===== src/rtl/cpu_ctrl_pkg.sv =====
// Shared encodings for the multicycle CPU control unit: state codes, opcodes,
// immediate formats, branch funct3 values and ALU status bit positions.
package cpu_ctrl_pkg;

    localparam logic [2:0] S_FETCH  = 3'd0;
    localparam logic [2:0] S_DECODE = 3'd1;
    localparam logic [2:0] S_EXEC   = 3'd2;
    localparam logic [2:0] S_MEM    = 3'd3;
    localparam logic [2:0] S_WRBK   = 3'd4;
    localparam logic [2:0] S_TRAP   = 3'd5;

    localparam logic [6:0] OP_RALU   = 7'b0110011;
    localparam logic [6:0] OP_IALU   = 7'b0010011;
    localparam logic [6:0] OP_LOAD   = 7'b0000011;
    localparam logic [6:0] OP_STORE  = 7'b0100011;
    localparam logic [6:0] OP_BRANCH = 7'b1100011;
    localparam logic [6:0] OP_LUI    = 7'b0110111;

    localparam logic [1:0] IMM_I = 2'b00;
    localparam logic [1:0] IMM_S = 2'b01;
    localparam logic [1:0] IMM_B = 2'b10;
    localparam logic [1:0] IMM_U = 2'b11;

    localparam logic [2:0] F3_BEQ = 3'b000;
    localparam logic [2:0] F3_BNE = 3'b001;
    localparam logic [2:0] F3_BLT = 3'b100;
    localparam logic [2:0] F3_BGE = 3'b101;

    localparam int ST_N = 3;
    localparam int ST_Z = 2;
    localparam int ST_C = 1;
    localparam int ST_V = 0;

    typedef enum logic [2:0] {
        CLS_NONE,
        CLS_RALU,
        CLS_IALU,
        CLS_LOAD,
        CLS_STORE,
        CLS_BRANCH,
        CLS_LUI
    } op_class_t;

    function automatic op_class_t classify(input logic [6:0] opcode);
        case (opcode)
            OP_RALU:   return CLS_RALU;
            OP_IALU:   return CLS_IALU;
            OP_LOAD:   return CLS_LOAD;
            OP_STORE:  return CLS_STORE;
            OP_BRANCH: return CLS_BRANCH;
            OP_LUI:    return CLS_LUI;
            default:   return CLS_NONE;
        endcase
    endfunction

endpackage


===== src/rtl/cpu_control_fsm_branch_eval.sv =====
// Branch condition evaluator: resolves taken from funct3 and the ALU flags,
// and reports whether funct3 names a supported branch at all.
module branch_eval
    import cpu_ctrl_pkg::*;
(
    input  logic [2:0] funct3,
    input  logic [3:0] status,
    output logic       taken,
    output logic       valid
);

    logic unused_carry;
    assign unused_carry = status[ST_C];

    // NOTE: every output gets a default before the case so no latch is inferred.
    always_comb begin
        taken = 1'b0;
        valid = 1'b1;
        case (funct3)
            F3_BEQ:  taken = status[ST_Z];
            F3_BNE:  taken = ~status[ST_Z];
            F3_BLT:  taken = status[ST_N] ^ status[ST_V];
            F3_BGE:  taken = ~(status[ST_N] ^ status[ST_V]);
            default: valid = 1'b0;
        endcase
    end

endmodule


===== src/rtl/cpu_control_fsm.sv =====
// Multicycle control unit: sequences each instruction through fetch, decode,
// execute, memory and writeback, stalling on the memory-ready handshake.
module cpu_control_fsm
    import cpu_ctrl_pkg::*;
(
    input  logic        clk,
    input  logic        rst_n,
    input  logic [31:0] instr,
    input  logic [3:0]  status,
    input  logic        memready,
    output logic        pcsel,
    output logic        pcwr,
    output logic        irwr,
    output logic        enwri,
    output logic        alusrc,
    output logic        wb,
    output logic        mrw,
    output logic        memen,
    output logic [1:0]  immxsel,
    output logic        illegal
);

    logic [2:0] state, next_state;
    logic [6:0] opcode_q;
    logic [2:0] funct3_q;
    op_class_t  cls;
    logic       br_taken, br_valid;

    logic unused_instr;
    assign unused_instr = ^{instr[31:15], instr[11:7]};

    assign cls = classify(opcode_q);

    branch_eval u_branch (
        .funct3 (funct3_q),
        .status (status),
        .taken  (br_taken),
        .valid  (br_valid)
    );

    // NOTE: sequential state uses non-blocking assignments so every flop samples pre-edge values.
    always_ff @(posedge clk or negedge rst_n) begin
        if (!rst_n) begin
            state    <= S_FETCH;
            opcode_q <= '0;
            funct3_q <= '0;
        end else begin
            state <= next_state;
            if (state == S_FETCH && memready) begin
                opcode_q <= instr[6:0];
                funct3_q <= instr[14:12];
            end
        end
    end

    always_comb begin
        next_state = state;
        case (state)
            S_FETCH:  if (memready) next_state = S_DECODE;
            S_DECODE: begin
                if (cls == CLS_NONE || (cls == CLS_BRANCH && !br_valid))
                    next_state = S_TRAP;
                else
                    next_state = S_EXEC;
            end
            S_EXEC: begin
                case (cls)
                    CLS_BRANCH:          next_state = S_FETCH;
                    CLS_LOAD, CLS_STORE: next_state = S_MEM;
                    default:             next_state = S_WRBK;
                endcase
            end
            S_MEM: begin
                if (memready) next_state = (cls == CLS_STORE) ? S_FETCH : S_WRBK;
            end
            S_WRBK:  next_state = S_FETCH;
            S_TRAP:  next_state = S_TRAP;
            default: next_state = S_FETCH;
        endcase
    end

    // Operand selection from EXEC is held through MEM and WRBK.
    logic       op_alusrc;
    logic [1:0] op_imm;

    always_comb begin
        op_alusrc = (cls == CLS_IALU) || (cls == CLS_LOAD) ||
                    (cls == CLS_STORE) || (cls == CLS_LUI);
        case (cls)
            CLS_STORE:  op_imm = IMM_S;
            CLS_BRANCH: op_imm = IMM_B;
            CLS_LUI:    op_imm = IMM_U;
            default:    op_imm = IMM_I;
        endcase
    end

    logic       pcsel_d, pcwr_d, irwr_d, enwri_d, alusrc_d, wb_d, mrw_d, memen_d, illegal_d;
    logic [1:0] immxsel_d;

    always_comb begin
        pcsel_d   = 1'b0;
        pcwr_d    = 1'b0;
        irwr_d    = 1'b0;
        enwri_d   = 1'b0;
        alusrc_d  = 1'b0;
        wb_d      = 1'b0;
        mrw_d     = 1'b0;
        memen_d   = 1'b0;
        illegal_d = 1'b0;
        immxsel_d = IMM_I;
        case (state)
            S_FETCH: begin
                irwr_d = memready;
                pcwr_d = memready;
            end
            S_EXEC: begin
                alusrc_d  = op_alusrc;
                immxsel_d = op_imm;
                if (cls == CLS_BRANCH) begin
                    pcsel_d = 1'b1;
                    pcwr_d  = br_taken;
                end
            end
            S_MEM: begin
                alusrc_d  = op_alusrc;
                immxsel_d = op_imm;
                memen_d   = 1'b1;
                mrw_d     = (cls == CLS_STORE);
            end
            S_WRBK: begin
                alusrc_d  = op_alusrc;
                immxsel_d = op_imm;
                enwri_d   = 1'b1;
                wb_d      = (cls != CLS_LOAD);
            end
            S_TRAP:  illegal_d = 1'b1;
            default: ;
        endcase
    end

    // Outputs are held low for the whole time reset is asserted, not just after the next edge.
    assign pcsel   = rst_n & pcsel_d;
    assign pcwr    = rst_n & pcwr_d;
    assign irwr    = rst_n & irwr_d;
    assign enwri   = rst_n & enwri_d;
    assign alusrc  = rst_n & alusrc_d;
    assign wb      = rst_n & wb_d;
    assign mrw     = rst_n & mrw_d;
    assign memen   = rst_n & memen_d;
    assign illegal = rst_n & illegal_d;
    assign immxsel = rst_n ? immxsel_d : 2'b00;

endmodule


===== config.mk =====
export PLATFORM = asap7
export DESIGN_NAME = cpu_control_fsm
export DESIGN_NICKNAME = d
export VERILOG_FILES = /design/src/rtl/cpu_ctrl_pkg.sv /design/src/rtl/cpu_control_fsm_branch_eval.sv /design/src/rtl/cpu_control_fsm.sv
export SDC_FILE = /design/constraint.sdc
export NUM_CORES = 1
export LEC_CHECK = 0
export ABC_AREA = 1
export BUFFER_PORTS_ARGS = -buffer_cell BUFx4_ASAP7_75t_R
export CAP_MARGIN = 20
export CORE_MARGIN = 1.5
export CORE_UTILIZATION = 50
export CORNER = WC
export DETAILED_ROUTE_END_ITERATION = 8
export PLACE_DENSITY_LB_ADDON = 0.25
export SLEW_MARGIN = 20
export SYNTH_ARGS = -nofsm -noshare
export SYNTH_HDL_FRONTEND = slang
export SYNTH_SLANG_ARGS = --single-unit

===== constraint.sdc =====
# times in ps, capacitances in fF
create_clock -name clk -period 655 [get_ports clk]
set_clock_uncertainty 20 [all_clocks]
set_input_delay 131 -clock clk [delete_from_list [all_inputs] [get_ports clk]]
set_output_delay 131 -clock clk [all_outputs]
set_load 2 [all_outputs]

# Word level (Yosys, flattened, before mapping)
# Index checks and enable logic that the tools add are counted.
# W data, S select, Z words.
[totals] ramBits=0 n_memories=0 register_bits=13 latch_bits=0 mem_bits_ro=0
[classes] n_reduce_logical=14 shift=0 n_addsub=0 n_mul=0 div_mod_pow=0 muxes=23 magnitude_cmp=0 eq_ne=22 n_bitwise=12
[op_table] cell="$eq A3 B3 Y1 const B" n=7
[op_table] cell="$eq A7 B6 Y1 const B" n=3
[op_table] cell="$pmux W3 S6" n=1
[op_table] cell="$pmux W3 S5" n=1
[op_table] cell="$eq A3 B2 Y1 const B" n=4
[op_table] cell="$mux W3" n=4
[op_table] cell="$mux W1" n=11
[op_table] cell="$and A1 B1 Y1" n=9
[op_table] cell="$logic_not A3 Y1" n=3
[op_table] cell="$eq A7 B2 Y1 const B" n=1
[op_table] cell="$eq A7 B5 Y1 const B" n=1
[op_table] cell="$eq A7 B7 Y1 const B" n=1
[op_table] cell="$eq A3 B1 Y1 const B" n=2
[op_table] cell="$pmux W2 S3" n=1
[op_table] cell="$pmux W3 S2" n=1
[op_table] cell="$logic_or A1 B1 Y1" n=4
[op_table] cell="$mux W2" n=2
[op_table] cell="$ne A2 B2 Y1 const B" n=2
[op_table] cell="$pmux W1 S4" n=1
[op_table] cell="$reduce_or A4 Y1" n=1
[op_table] cell="$ne A3 B2 Y1 const B" n=1
[op_table] cell="$reduce_or A3 Y1" n=1
[op_table] cell="$logic_and A1 B1 Y1" n=2
[op_table] cell="$not A1 Y1" n=2
[op_table] cell="other kinds (5)" n=5

# Longest topological paths before layout
# Gate-level depths: netlist (run 1).
[depth] word_depth=8 ltp_mapped=9

# Cells and area by module
# A second synthesis (run 1) with hierarchy kept.
[unflattened] cells_unflattened=130 hier_area_um2=15.834
[by_module_without_submodules] mod="cpu_control_fsm" cells_each=115 area_each_um2=14.172 n_inst=1
[by_module_without_submodules] mod="branch_eval" cells_each=15 area_each_um2=1.662 n_inst=1

# Worst setup path after synthesis (run 1)
# OpenSTA, ideal clock, no wires.
[synth_timing] path_kind="register to output" from="reg opcode_q[6]" to="out immxsel[0]" path_slack_ps=206.4 stages_incl_launch_ff=7 t_required_ps=504.0 arrival_ps=297.6 n_path_buf=0 cell_sequence="DFFASRHQNx1 > INVx1 > NOR2x1 > NAND2x1 > NOR2x1 > AOI21x1 > NOR2x1"
[synth_between] elab_chain_cells=6
[synth_rtl] element="start, declared" line="cpu_control_fsm.sv:24" rtl="logic [6:0] opcode_q;"
[synth_rtl] element="start signal, assigned" line="cpu_control_fsm.sv:50" rtl="opcode_q <= instr[6:0];"
[synth_rtl] element="$eq A7 B6 Y1 (tied with other cells)" line="cpu_ctrl_pkg.sv:45" rtl="case (opcode)"
[synth_rtl] element="$pmux W3 S6 *" line="cpu_ctrl_pkg.sv:45"
[synth_rtl] element="$eq A3 B3 Y1" line="cpu_control_fsm.sv:89" rtl="case (cls)"
[synth_rtl] element="$pmux W2 S3 *" line="cpu_control_fsm.sv:89"
[synth_rtl] element="$mux W2 *" line="cpu_control_fsm.sv:111" rtl="case (state)"
[synth_rtl] element="$mux W2 *" line="cpu_control_fsm.sv:151" rtl="assign immxsel = rst_n ? immxsel_d : 2'b00;"
[synth_rtl] element="end, declared" line="cpu_control_fsm.sv:19" rtl="output logic [1:0] immxsel,"
# Every way passes the cells marked *; elsewhere a longest branch is shown, timed or not.

# Worst setup path in the final report (run 1)
# Same ends and word-level chain as after synthesis.

==> results.md, run 1 <==
Placed design:
- The final weighted congestion of routability-driven global placement is 0.4938.
- The port buffer count is 26.
- The number of placed instances, taps included, is 194.
- The detailed placer's ending HPWL is 236.9 um.

STA:
- The actual transition at the worst max-transition pin is 106.0 ps.
- The count of final hold-check violations came to 0.
- The clock period minus worst slack is 576.9 ps.
- Summed over all failing endpoints, the final setup total negative slack is 0 ps.
- Setup repair after global routing left no endpoint under its margin.
- Timing would allow up to 1.733 GHz.
- The count of final max-slew check failures is 0.
- The worst pin sits at a relative slew slack of 66.88%.
- The share of the clock period used by the worst path is 88.08%.
- The count of endpoints failing setup in the final report is 0.

Route:
- The wire length per cell after detailed routing is 1.369 um.
- The post-route antenna net violation count is 0.
- After detailed routing, the number of remaining DRC violations is 0.
- The final layout contains routed wiring with a total length of 271 um.
- Summed over all nets, wire length on M3 after detailed routing comes to 135 um.
- The top layer used by detailed routing is M5.
- The post-detailed-route via-to-cell ratio is 5.515.
- The vias after detailed routing is 1092.
- The detailed router finished its first iteration with 3 violations.
- The post-route M2 wirelength is 97 um.
- After detailed routing, the M4 layer carries 26 um of wire.
- The length of the first detailed-routing pass in iterations is 3.

Cells and area:
- The number of nets in the finished design is 200.
- Counting the fill cells in the layout gives 162.
- The repair_antennas step left the layout with diodes totalling 0.
- The number of standard cells in the final layout excluding fillers is 198.
- The register area is 4.928 um2.
- In the final layout, the share of cells above drive strength 1 is 37.50%.
- The multi-input combinational cell area is 8.631 um2.
- The area growth from synthesis to layout is 29.76%.

Clock network:
- The number of hold buffers added after CTS was 0.
- For the worst-skew pair, the clock arrives at the later sink with an insertion delay of 61 ps.
- TritonCTS built the clock tree.
- In this run the number of H-tree levels came out at 1.
- The clock-pin slew reported for the worst setup and hold paths after clock tree synthesis is 39 ps.
- The longest clock path from root to sink contains 2 buffers.
- The number of buffers created by CTS is 3.
- The clock tree root buffer cell is BUFx2_ASAP7_75t_R.
- The buffers inserted during post-CTS setup optimization is 0.
- The total clock sinks is 13.
- After clock tree synthesis, the repair step resized 0 gates.

Logic synthesis:
- The most used flip-flop cell after synthesis is DFFASRHQNx1_ASAP7_75t_R.
- Counting distinct cell types in the post-synthesis netlist gives 27.
- The warning count from the yosys run is 1.
- Ranked by total cell area, the synthesized netlist is headed by DFFASRHQNx1_ASAP7_75t_R (33%), NOR2x1_ASAP7_75t_R (7.6%), OAI21x1_ASAP7_75t_R (7.0%).
- The mapped cell area is 14.94 um2.
- After synthesis, flip-flops and latches occupy 32.98% of the total area.
- A synthesized cell averages 0.1256 um2.
- The share of synthesized registers carrying an async set or reset is 100.0%.
- The area share of the largest cell type after synthesis is 32.98%.
- The synthesized design contains 13 register bits.
- DFFASRHQNx1_ASAP7_75t_R takes more of the synthesized area than any other cell.
- The synthesized instance count is 119.

Outcome:
- The run finished with clean final reports.

GRT:
- The global routing usage summed across all routing layers is 5.098%.
- The total overflow left after global routing is 0.
- The via count of the first global-routing pass is 1080.
- The pin count of the biggest net entering global routing is 17.
- The first-pass GRT wire length is 471 um.

Power and ir drop:
- Summed over all cells, the static leakage comes to 228.1 nW.
- The worst-case vdd ir drop is 3.380 mV.
- In this run the power density over the cells is 6299 nW/um2.

Run:
- Max-cap violations in this run came to 0.

Floorplan:
- In this run the core area contains 19 standard-cell rows.
- The die area is 71.69 um2.
- The initial utilization of the core area, before any placement, comes to 53.41%.
- The die is 8.467 um wide.
- 50 I/O pins were placed.
- Measured along the y axis, the die boundary spans 8.467 um.
- The area of the core region is 27.98 um2.

Worst setup path:
- The highest cell delay on the worst timing path is 117 ps.
- Tracing the worst setup path back leads to its startpoint at opcode_q[6].
- The count of buffering cells on the critical path with inverters included is 2.
- The data required time of the critical path is 504 ps.
- In this run the critical register-to-register path is launched from opcode_q[4].
- STA classifies the critical path startpoint as a flip-flop.
- The startpoint-to-endpoint class of the critical path is flip-flop to output pin.
- The total stage count of the critical path is 7.
- The largest individual stage delay along the critical path comes from the cell DFFASRHQNx1_ASAP7_75t_R.
- The cell that appears most often on the critical path is NOR2x1_ASAP7_75t_R.
- In this run the worst path has a maximum fanout of 4.
- Measured in cells, the most critical reg-to-reg path has a length of 9.
- The endpoint arrival time on the critical path is 426 ps.
- STA classifies the critical path endpoint as an output pin.
- The signal on the critical path passes through INVx1 -> NOR2x1 -> NAND2x1 -> NOR2x1 -> AOI21x1 -> NOR2x1 -> BUFx4.
- Broken down by cell family, the worst path's largest delay share belongs to flip-flops.

Hold path:
- The path class of the tightest hold or removal check is input port to async pin.
[power by group]
| group | leakage [nW] | total (mW) | switching (mW) | internal [mW] |
|---|---|---|---|---|
| combinational | 190 | 0.0670 | 0.0365 | 0.0304 |
| clock | 7.07 | 0.0145 | 0.00588 | 0.00864 |
| sequential | 31.2 | 0.0406 | 0.0101 | 0.0305 |
| total | 228 | 0.122 | 0.0524 | 0.0695 |
[sequential cells by signal (all words and copies together), names as in the netlist]
register / cells
funct3_q: 3
opcode_q: 7
state: 3
[cells by family after synthesis]
| kind of cell | Yosys count | share of synthesized area, % |
|---|---|---|
| AOI/OAI and AO/OA | 31 | 22.93 |
| buffers and inverters | 22 | 8.976 |
| and+or+nand+nor | 51 | 33.76 |
| xor gates and xnor gates | 1 | 1.073 |
| other | 1 | 0.2927 |
| DFF | 13 | 32.98 |
[synth_stat cells (all sizes together), types with 4 or more instances]
library cell  number
OR3                4
INV               21
AOI21              6
AND2               4
AO21               7
DFFASRHQN         13
OAI21              9
NAND2             14
NOR2              16
AND3              11
OA21               7
[area by class of cell]
class / count / share of cell area (%)
timing repair buffer: 26 / 13.68
tie: 13 / 2.932
multi-input combinational: 83 / 44.51
inverter: 21 / 5.564
sequential: 13 / 25.41
clock buffer: 4 / 2.180
tap: 38 / 5.714
[layer usage]
metal / vias to the layer above / track usage (%)
M1: 453 / -
M2: 568 / 10.27
M3: 56 / 10.69
M4: 15 / 2.365
M5: 0 / 1.442
M6: 0 / 0
M7: - / 0
[cell usage in the layout, fill, tap and decap left out]
cell type / netlist / routed
NAND3x1_ASAP7_75t_R: 1 / 1
NAND2x1_ASAP7_75t_R: 10 / 10
INVx3_ASAP7_75t_R: 1 / 1
AND2x4_ASAP7_75t_R: 1 / 1
NAND2x2_ASAP7_75t_R: 4 / 4
NOR2x1_ASAP7_75t_R: 13 / 13
BUFx4_ASAP7_75t_R: 0 / 26
AOI22x1_ASAP7_75t_R: 1 / 1
OAI22x1_ASAP7_75t_R: 1 / 1
INVx4_ASAP7_75t_R: 1 / 1
AOI21x1_ASAP7_75t_R: 6 / 6
AND2x2_ASAP7_75t_R: 3 / 3
DFFASRHQNx1_ASAP7_75t_R: 13 / 13
INVx2_ASAP7_75t_R: 2 / 2
OR3x1_ASAP7_75t_R: 3 / 3
OR3x2_ASAP7_75t_R: 1 / 1
AND3x1_ASAP7_75t_R: 11 / 11
AO21x1_ASAP7_75t_R: 3 / 3
NOR2x2_ASAP7_75t_R: 3 / 3
OA21x2_ASAP7_75t_R: 7 / 7
TIEHIx1_ASAP7_75t_R: 1 / 13
OAI21x1_ASAP7_75t_R: 9 / 9
BUFx2_ASAP7_75t_R: 0 / 3
INVx5_ASAP7_75t_R: 1 / 1
INVx1_ASAP7_75t_R: 16 / 16
BUFx10_ASAP7_75t_R: 0 / 1
XOR2x2_ASAP7_75t_R: 1 / 1
AO21x2_ASAP7_75t_R: 4 / 4
AND4x2_ASAP7_75t_R: 1 / 1
[worst register-to-register path: cells and delay by family, from the launching register on]
kind | cells | stage delay (ps)
compound gates | 2 | 53
buf+inv | 2 | 49
flops | 1 | 123
simple gates | 5 | 131
[stage by stage]
| step | cell area (um2) | total power, mW | util [%] | worst slack (ps) | hold slack (ps) |
|---|---|---|---|---|---|
| CTS | 19.39 | 0.1225 | 69.31 | 78.55 | 49.17 |
| global route | 19.39 | 0.1268 | 69.31 | 58.27 | 48.12 |
| global placement | 18.97 | 0.1071 | 67.80 | 144.2 | 91.34 |
| detailed placement | 18.97 | 0.1080 | 67.80 | 141.3 | 91.79 |
| floorplan | 15.47 | 0.09951 | - | 206.4 | 82.75 |
| finish | 19.39 | 0.1221 | 69.31 | 78.10 | 50.16 |
[path summary, 6_finish.rpt]
kind / to / slack [ps]
min in group clk: opcode_q[1] / 90
max in group asynchronous: state[2] / 539
hold / removal: opcode_q[0] / 50
hold reg to reg: opcode_q[1] / 91
setup / recovery: immxsel[0] / 78
setup reg to reg: state[1] / 249
Note: power is estimated with default switching activity, not from simulation.
==> run 2, diff against run 1 <==
CORE_ASPECT_RATIO = 1.2   (was not set)
SYNTH_HIERARCHICAL = 1   (was not set)
SYNTH_MINIMUM_KEEP_SIZE = 0   (was not set)
==> run 2 against run 1 <==
Compared with the run above: final area increased by 3.8%; fmax increased by 2.8%; sequential share of layout area decreased by 0.94 points; first-iteration DRC count increased to 2.7 times the previous value; cell count increased by 7.1%; register-to-register slack improved by 38 ps; die area increased by 4.0%; synthesized cell count increased by 9.2%; critical endpoint unchanged; highest routed layer unchanged.
==> results.md, run 2 <==
Outcome:
- The run finished with clean final reports.

Placed design:
- Once placement completed, the tool counted placed cells totaling 208.
- Input and output buffers added on the ports amount to 26.
- The detailed placer's ending HPWL is 249.9 um.
- The final weighted congestion of routability-driven global placement is 0.4767.
- The area of placed instances is 19.84 um2.

Worst setup path:
- The largest fanout of any net on the critical path is 4.
- The signal on the critical path passes through INVx1 -> NAND3x1 -> AND2x2 -> AO21x1 -> INVx1 -> NOR2x1 -> BUFx4.
- The critical path in this run is classified as flip-flop to output pin.
- In this design, the critical path's most frequently occurring cell is INVx1_ASAP7_75t_R.
- The highest cell delay on the worst timing path is 118 ps.
- Data on the critical path is required at its endpoint by 504 ps.
- The worst setup path is captured at an output pin.
- The slowest stage of the critical path belongs to the cell DFFASRHQNx1_ASAP7_75t_R.
- The critical path launch point type is a flip-flop.
- The endpoint arrival time on the critical path is 410 ps.

Cells and area:
- The number of nets in the finished design is 208.
- The fraction of layout cells with a size suffix above 1 is 33.93%.
- In the final layout, the multi-input gates occupy 9.142 um2.
- The register with the most flip-flops in the layout has 7 of them.
- The area growth from synthesis to layout is 27.16%.
- The library cell used most frequently in the layout, excluding fill and tap cells, is BUFx4_ASAP7_75t_R.
- The largest registers in the layout are opcode_q: 7 flops, funct3_q: 3 flops, state: 3 flops.
- The count of filler cells inserted in the layout is 192.
- Leaving out fill and tap cells, the most frequent cells in the layout are BUFx4_ASAP7_75t_R (26), INVx1_ASAP7_75t_R (19), DFFASRHQNx1_ASAP7_75t_R (13), TIEHIx1_ASAP7_75t_R (13).
- After routing the design area is 20.14 um2.
- The register with the most flip-flops is opcode_q.
- The count of antenna diodes in the layout is 0.
- Across the whole layout, storage elements account for 4.928 um2.
- Excluding fillers, the count of instances in the completed layout stands at 212.

Logic synthesis:
- The share of synthesized registers carrying an async set or reset is 100.0%.
- Ranked by instance count, the synthesized netlist is headed by INVx1_ASAP7_75t_R (19), DFFASRHQNx1_ASAP7_75t_R (13), AND3x1_ASAP7_75t_R (11), AO21x1_ASAP7_75t_R (11), NOR2x1_ASAP7_75t_R (11).
- The number of distinct library cells after synthesis is 28.
- The most area-hungry cell type in the Yosys netlist is DFFASRHQNx1_ASAP7_75t_R.
- The most frequent cell after synthesis is INVx1_ASAP7_75t_R.
- The Yosys step of the flow raised 33 warnings.
- In the post-synthesis netlist, the biggest area contributors are DFFASRHQNx1_ASAP7_75t_R (31%), OAI21x1_ASAP7_75t_R (6.6%), AND3x1_ASAP7_75t_R (6.1%).
- After synthesis, the mean cell area works out to 0.1218 um2.
- The mapped cell area is 15.83 um2.
- After technology mapping, the gate count stands at 130.
- After synthesis the netlist holds a flip-flop and latch count of 13.
- The area share of the largest cell type after synthesis is 31.12%.
- Among all flip-flop cells after synthesis, the most frequent one is DFFASRHQNx1_ASAP7_75t_R.
- After synthesis, flip-flops and latches occupy 31.12% of the total area.

Clock network:
- TritonCTS built the clock tree.
- The number of hold buffers added after CTS is 0.
- Gates resized during post-CTS repair numbered 0.
- The buffers inserted during post-CTS setup optimization is 0.
- In this run the number of H-tree levels came out at 1.
- The maximum root-to-sink buffer count is 2.
- The clock-pin slew reported for the worst setup and hold paths after clock tree synthesis is 38 ps.
- The clock drives 13 sinks.
- The number of clock buffers added by TritonCTS is 3.
- The root buffer cell chosen for the clock tree is BUFx2_ASAP7_75t_R.
- The insertion delay to the later sink of the worst-skew pair is 61 ps.

GRT:
- The via count of the first global-routing pass is 1202.
- The first-pass GRT wire length is 506 um.
- The global routing usage summed across all routing layers is 5.020%.
- Summed over all layers, the global routing overflow is 0.
- Entering global routing, the biggest net connects 20 pins.

Route:
- The final routed DRC violation total is 0.
- Summed over all layers, the routed wires come to 282 um.
- In the routed layout, each cell is associated on average with a via count of 5.557.
- The length of the first detailed-routing pass in iterations is 2.
- The initial detailed-routing violation count is 8.
- Once detail routing completed, the nets flagged for antenna violations numbered 0.
- Across all layers, the routed design uses 1178 vias.
- Dividing the detail-routed wire length by the instance count gives 1.330 um.

STA:
- The count of final hold-check violations is 0.
- Setup repair after global routing left no endpoint under its margin.
- Headroom to the max-slew limit came out at 70.08%.
- The clock period minus worst slack is 561.3 ps.
- In the final timing run, aggregate negative setup slack is 0 ps.
- At the pin with the least slew margin, the transition time is 95.74 ps.
- For this run, the top clock speed supported by timing is 1.781 GHz.
- The count of final max-slew check failures is 0.
- Setup violations remaining at the end of the flow were counted as 0.
- The share of the clock period used by the worst path is 85.70%.

Floorplan:
- The area of the core region is 30.15 um2.
- The effective utilization at floorplan is 52.52%.
- The floorplan step defined a die boundary enclosing 74.57 um2.
- The floorplan step set the die height to 9.164 um.
- The number of placement rows is 22.
- In this run the horizontal extent of the chip is 8.137 um.
- Pin placement for this block handled 50 I/O pins.

Power and ir drop:
- The power density over cell area is 5931 nW/um2.
- The worst-case vdd ir drop is 3.056 mV.
- The analysis attributes to cell leakage a power of 224.6 nW.

Run:
- The tool flagged a number of max-cap violations equal to 0.

Hold path:
- The type of the worst min-delay path is input port to async pin.
run 2: worst max-delay path: cells and delay by family, from the launching register on:
| family | cells | cell delay (ps) |
|---|---|---|
| simple gates | 3 | 89 |
| compound gates | 1 | 38 |
| flops | 1 | 118 |
| buf+inv | 3 | 105 |
run 2: kinds of logic (layout without fill, tap and decap cells):
group                     Yosys count  after routing  synth area share [%]
DFF                                13             13                 31.12
AOI/OAI and AO/OA                  32             32                 20.99
other                               1             13                0.2762
xor gates and xnor gates            2              2                 2.026
and+or+nand+nor                    52             52                 34.71
buffers and inverters              30             56                 10.87
run 2: layout make-up:
type | count | share of cell area [%]
well taps | 44 | 6.372
flip-flops and latches | 13 | 24.47
repair buffers | 26 | 13.18
multi-input cells | 86 | 45.40
inverters | 26 | 6.300
tie cells | 13 | 2.824
clock buffers | 4 | 1.448
run 2: worst paths after layout:
path	start	end	slack, ps	cells past startpoint
max	opcode_q[4]	immxsel[0]	94	7
min	rst_n	state[1]	53	1
max in group asynchronous	rst_n	opcode_q[4]	536	1
min reg2reg	funct3_q[2]	funct3_q[2]	89	2
min in group clk	instr[3]	opcode_q[3]	89	2
max reg2reg	opcode_q[3]	state[0]	287	6
run 2: per-stage QoR:
stage / utilization [%] / setup slack [ps] / hold slack, ps / total power, mW
6_report: 66.78 / 93.65 / 53.13 / 0.1194
5_1_grt: 66.78 / 75.49 / 51.22 / 0.1250
4_1_cts: 66.78 / 91.85 / 52.38 / 0.1200
3_5_place_dp: 65.81 / 115.7 / 90.48 / 0.1095
3_3_place_gp: 65.81 / 116.7 / 86.50 / 0.1072
2_1_floorplan: - / 206.9 / 82.75 / 0.1017
run 2: layer usage:
layer  part of all wire [%]  wire length, um  vias up  global-route usage [%]
M3                       53              150       51                   10.89
M2                       33               92      632                   9.369
M1                        -                -      481                       -
M4                      9.9               28       14                   2.183
M7                        0                0        -                       0
M6                        0                0        0                       0
M5                      3.5               10        0                   1.775
run 2: report_power, final:
part           switching, mW  internal, mW
Sequential           0.00917        0.0301
Clock                0.00584       0.00481
Combinational         0.0401        0.0291
==> run 3, diff against run 2 <==
CORE_UTILIZATION = 49   (was 50)
TNS_END_PERCENT = 5   (was not set)
clock period = 570 ps   (was 655 ps; I/O delays follow)
==> run 3 against run 2 <==
Compared with the run above: hold slack lost 19 ps; non-clock buffer count grew 1; cell count grew 0.47%; total power grew 15%; sequential share of layout area shrank 0.088 points; critical path type unchanged; setup slack lost 66 ps; global-route usage shrank 0.33 points; largest cell class unchanged; largest power group unchanged.
==> results.md, run 3 (synthesis results as in run 2) <==
Floorplan:
- The initial utilization of the core area, before any placement, comes to 51.96%.
- The number of top-level design ports is 50.
- The region available for standard cell placement spans 30.47 um2.
- The floorplan die height is 9.227 um.
- The die is 8.189 um wide.
- The die covers 75.56 um2.
- After floorplanning, the core was divided into 22 placement rows.

Outcome:
- The flow ran to the end, and the final reports show no timing, DRC or antenna violations.

Worst setup path:
- The most critical setup path has its endpoint at immxsel[0].
- The most critical setup path has its startpoint at opcode_q[4].
- The critical path launch point type is a flip-flop.
- The path depth of the worst reg2reg path is 4.
- For the worst setup path, the data arrival time is 408 ps.
- The startpoint of the worst-slack reg-to-reg timing path is state[1].
- The critical path is of the flip-flop to output pin type.
- The data required time of the critical path is 436 ps.
- The kind of capture point of the worst setup path is an output pin.
- The worst register-to-register path ends at opcode_q[4].
- The largest fanout of any net on the critical path is 4.
- The worst register-to-register path has a setup slack of 203 ps.

Clock network:
- The number of setup buffers added after CTS is 0.
- The insertion delay to the later sink of the worst-skew pair is 61 ps.
- The clock tree from TritonCTS is built.
- The clock tree root buffer cell is BUFx2_ASAP7_75t_R.
- In this run the number of H-tree levels came out at 1.
- The total clock sinks is 13.
- The total of cells resized after clock tree synthesis is 0.
- Counting the buffers created by CTS gives 3.
- Clock-pin slew was measured on the worst setup and hold paths at 34 ps.
- The longest clock path from root to sink contains 2 buffers.
- Buffers inserted to repair hold after CTS numbered 0.

STA:
- The timing-limited maximum frequency is 1.844 GHz.
- The worst path needs 542.3 ps of the cycle, external delays included.
- The count of final max-slew check failures came to 0.
- Dividing the final minimum period by the clock period gives 95.15%.
- The count of final hold-check violations is 0.
- The setup TNS is 0 ps.
- At the pin with the least slew margin, the transition time is 95.12 ps.
- Across all setup checks in the final design, the least slack found is 27.66 ps.
- Setup repair after global routing left no endpoint under its margin.
- The count of endpoints failing setup in the final report is 0.
- The max-slew headroom at the worst pin is 70.28%.

Route:
- After detailed routing, the average wire length per cell comes to 1.291 um.
- For this run, the detailed router's first-pass iteration total came to 3.
- The vias after detailed routing is 1155.
- The final routed DRC violation total is 0.
- The routed wire length is 275 um.
- The post-detailed-route via-to-cell ratio is 5.423.
- The initial detailed-routing violation count is 1.
- Once detail routing completed, the nets flagged for antenna violations numbered 0.

Placed design:
- The area of placed instances is 19.92 um2.
- The detailed placer's ending HPWL is 245.2 um.
- Timing analysis after detailed placement gives a worst setup slack of 78.23 ps.
- Port buffering added 26 buffers.
- Routability-driven placement finished with a final weighted congestion of 0.4802.
- The number of cells after detailed placement is 209.

Power and ir drop:
- The static power due to leakage is 225.5 nW.
- The total design power is 0.1369 mW.
- The worst-case IR drop observed on VDD is 3.555 mV.
- The power density over cell area is 6774 nW/um2.

Cells and area:
- The number of standard cells in the final layout excluding fillers is 213.
- In the final design database the tool counted 209 nets.
- The fraction of layout cells with a size suffix above 1 is 34.32%.
- The register with the most flip-flops is opcode_q.
- The final design area excluding fillers is 20.21 um2.
- The library cells used most frequently in the layout, excluding fill and tap cells, are BUFx4_ASAP7_75t_R (26), INVx1_ASAP7_75t_R (19), DFFASRHQNx1_ASAP7_75t_R (13), TIEHIx1_ASAP7_75t_R (13).
- The area growth from synthesis to layout is 27.62%.
- The largest registers in the layout are opcode_q: 7 flops, funct3_q: 3 flops, state: 3 flops.
- The most frequent standard cell in the layout excluding fill and tap cells is BUFx4_ASAP7_75t_R.
- The number of antenna diodes in the final layout is 0.
- The register with the most flip-flops in the layout has 7 of them.

GRT:
- The via count of the first global-routing pass came to 1155.
- Entering global routing, the biggest net connects 12 pins.
- For this run, the total global-route usage over all layers was measured as 4.693%.
- The first global-routing pass estimated 482 um of wire.
- After global routing the overflow that remains totals 0.

Run:
- Across the run, the number of max-cap violations was 0.

Hold path:
- The worst hold path belongs to the class input port to async pin.
-- run 3: where the power goes --
group	switching, mW	internal, mW	total, mW	leakage [nW]
Combinational	0.0462	0.0335	0.0799	192
Sequential	0.0102	0.0346	0.0448	29.6
Clock	0.00664	0.00553	0.0122	3.77
Total	0.0630	0.0737	0.137	226
-- run 3: metrics by stage --
step / utilization, % / hold slack, ps
after floorplan: - / 65.75
after global placement: 65.36 / 86.46
after detailed placement: 65.36 / 85.93
after CTS: 66.32 / 33.00
after global routing: 66.32 / 31.84
final: 66.32 / 33.64
-- run 3: worst min path at each step --
stage	startpoint	end	depth (start not counted)
floorplan	rst_n	funct3_q[0]	0
global placement	funct3_q[2]	funct3_q[2]	2
detailed placement	funct3_q[2]	funct3_q[2]	2
CTS	rst_n	opcode_q[3]	1
global route	rst_n	opcode_q[4]	1
finish	rst_n	opcode_q[4]	1
-- run 3: cell type report --
class / count / area, um2
Tie cell: 13 / 0.5686
Sequential cell: 13 / 4.928
Clock buffer: 4 / 0.2916
Tap cell: 44 / 1.283
Multi-Input combinational cell: 86 / 9.142
Fill cell: 177 / 10.26
Timing Repair Buffer: 27 / 2.726
Inverter: 26 / 1.268
-- run 3: critical path: stages (launching register included) --
cell	delay, ps
DFFASRHQNx1_ASAP7_75t_R	117
INVx1_ASAP7_75t_R	44
NAND3x1_ASAP7_75t_R	32
AND2x2_ASAP7_75t_R	39
AO21x1_ASAP7_75t_R	38
INVx1_ASAP7_75t_R	19
NOR2x1_ASAP7_75t_R	17
BUFx4_ASAP7_75t_R	42
-- run 3: metal layers --
metal,global-route usage (%),vias to the layer above,wire [um]
M1,-,483,-
M2,9.047,616,91
M3,10.29,45,148
M4,1.843,11,26
M5,1.494,0,8
M6,0,0,0
M7,0,-,0
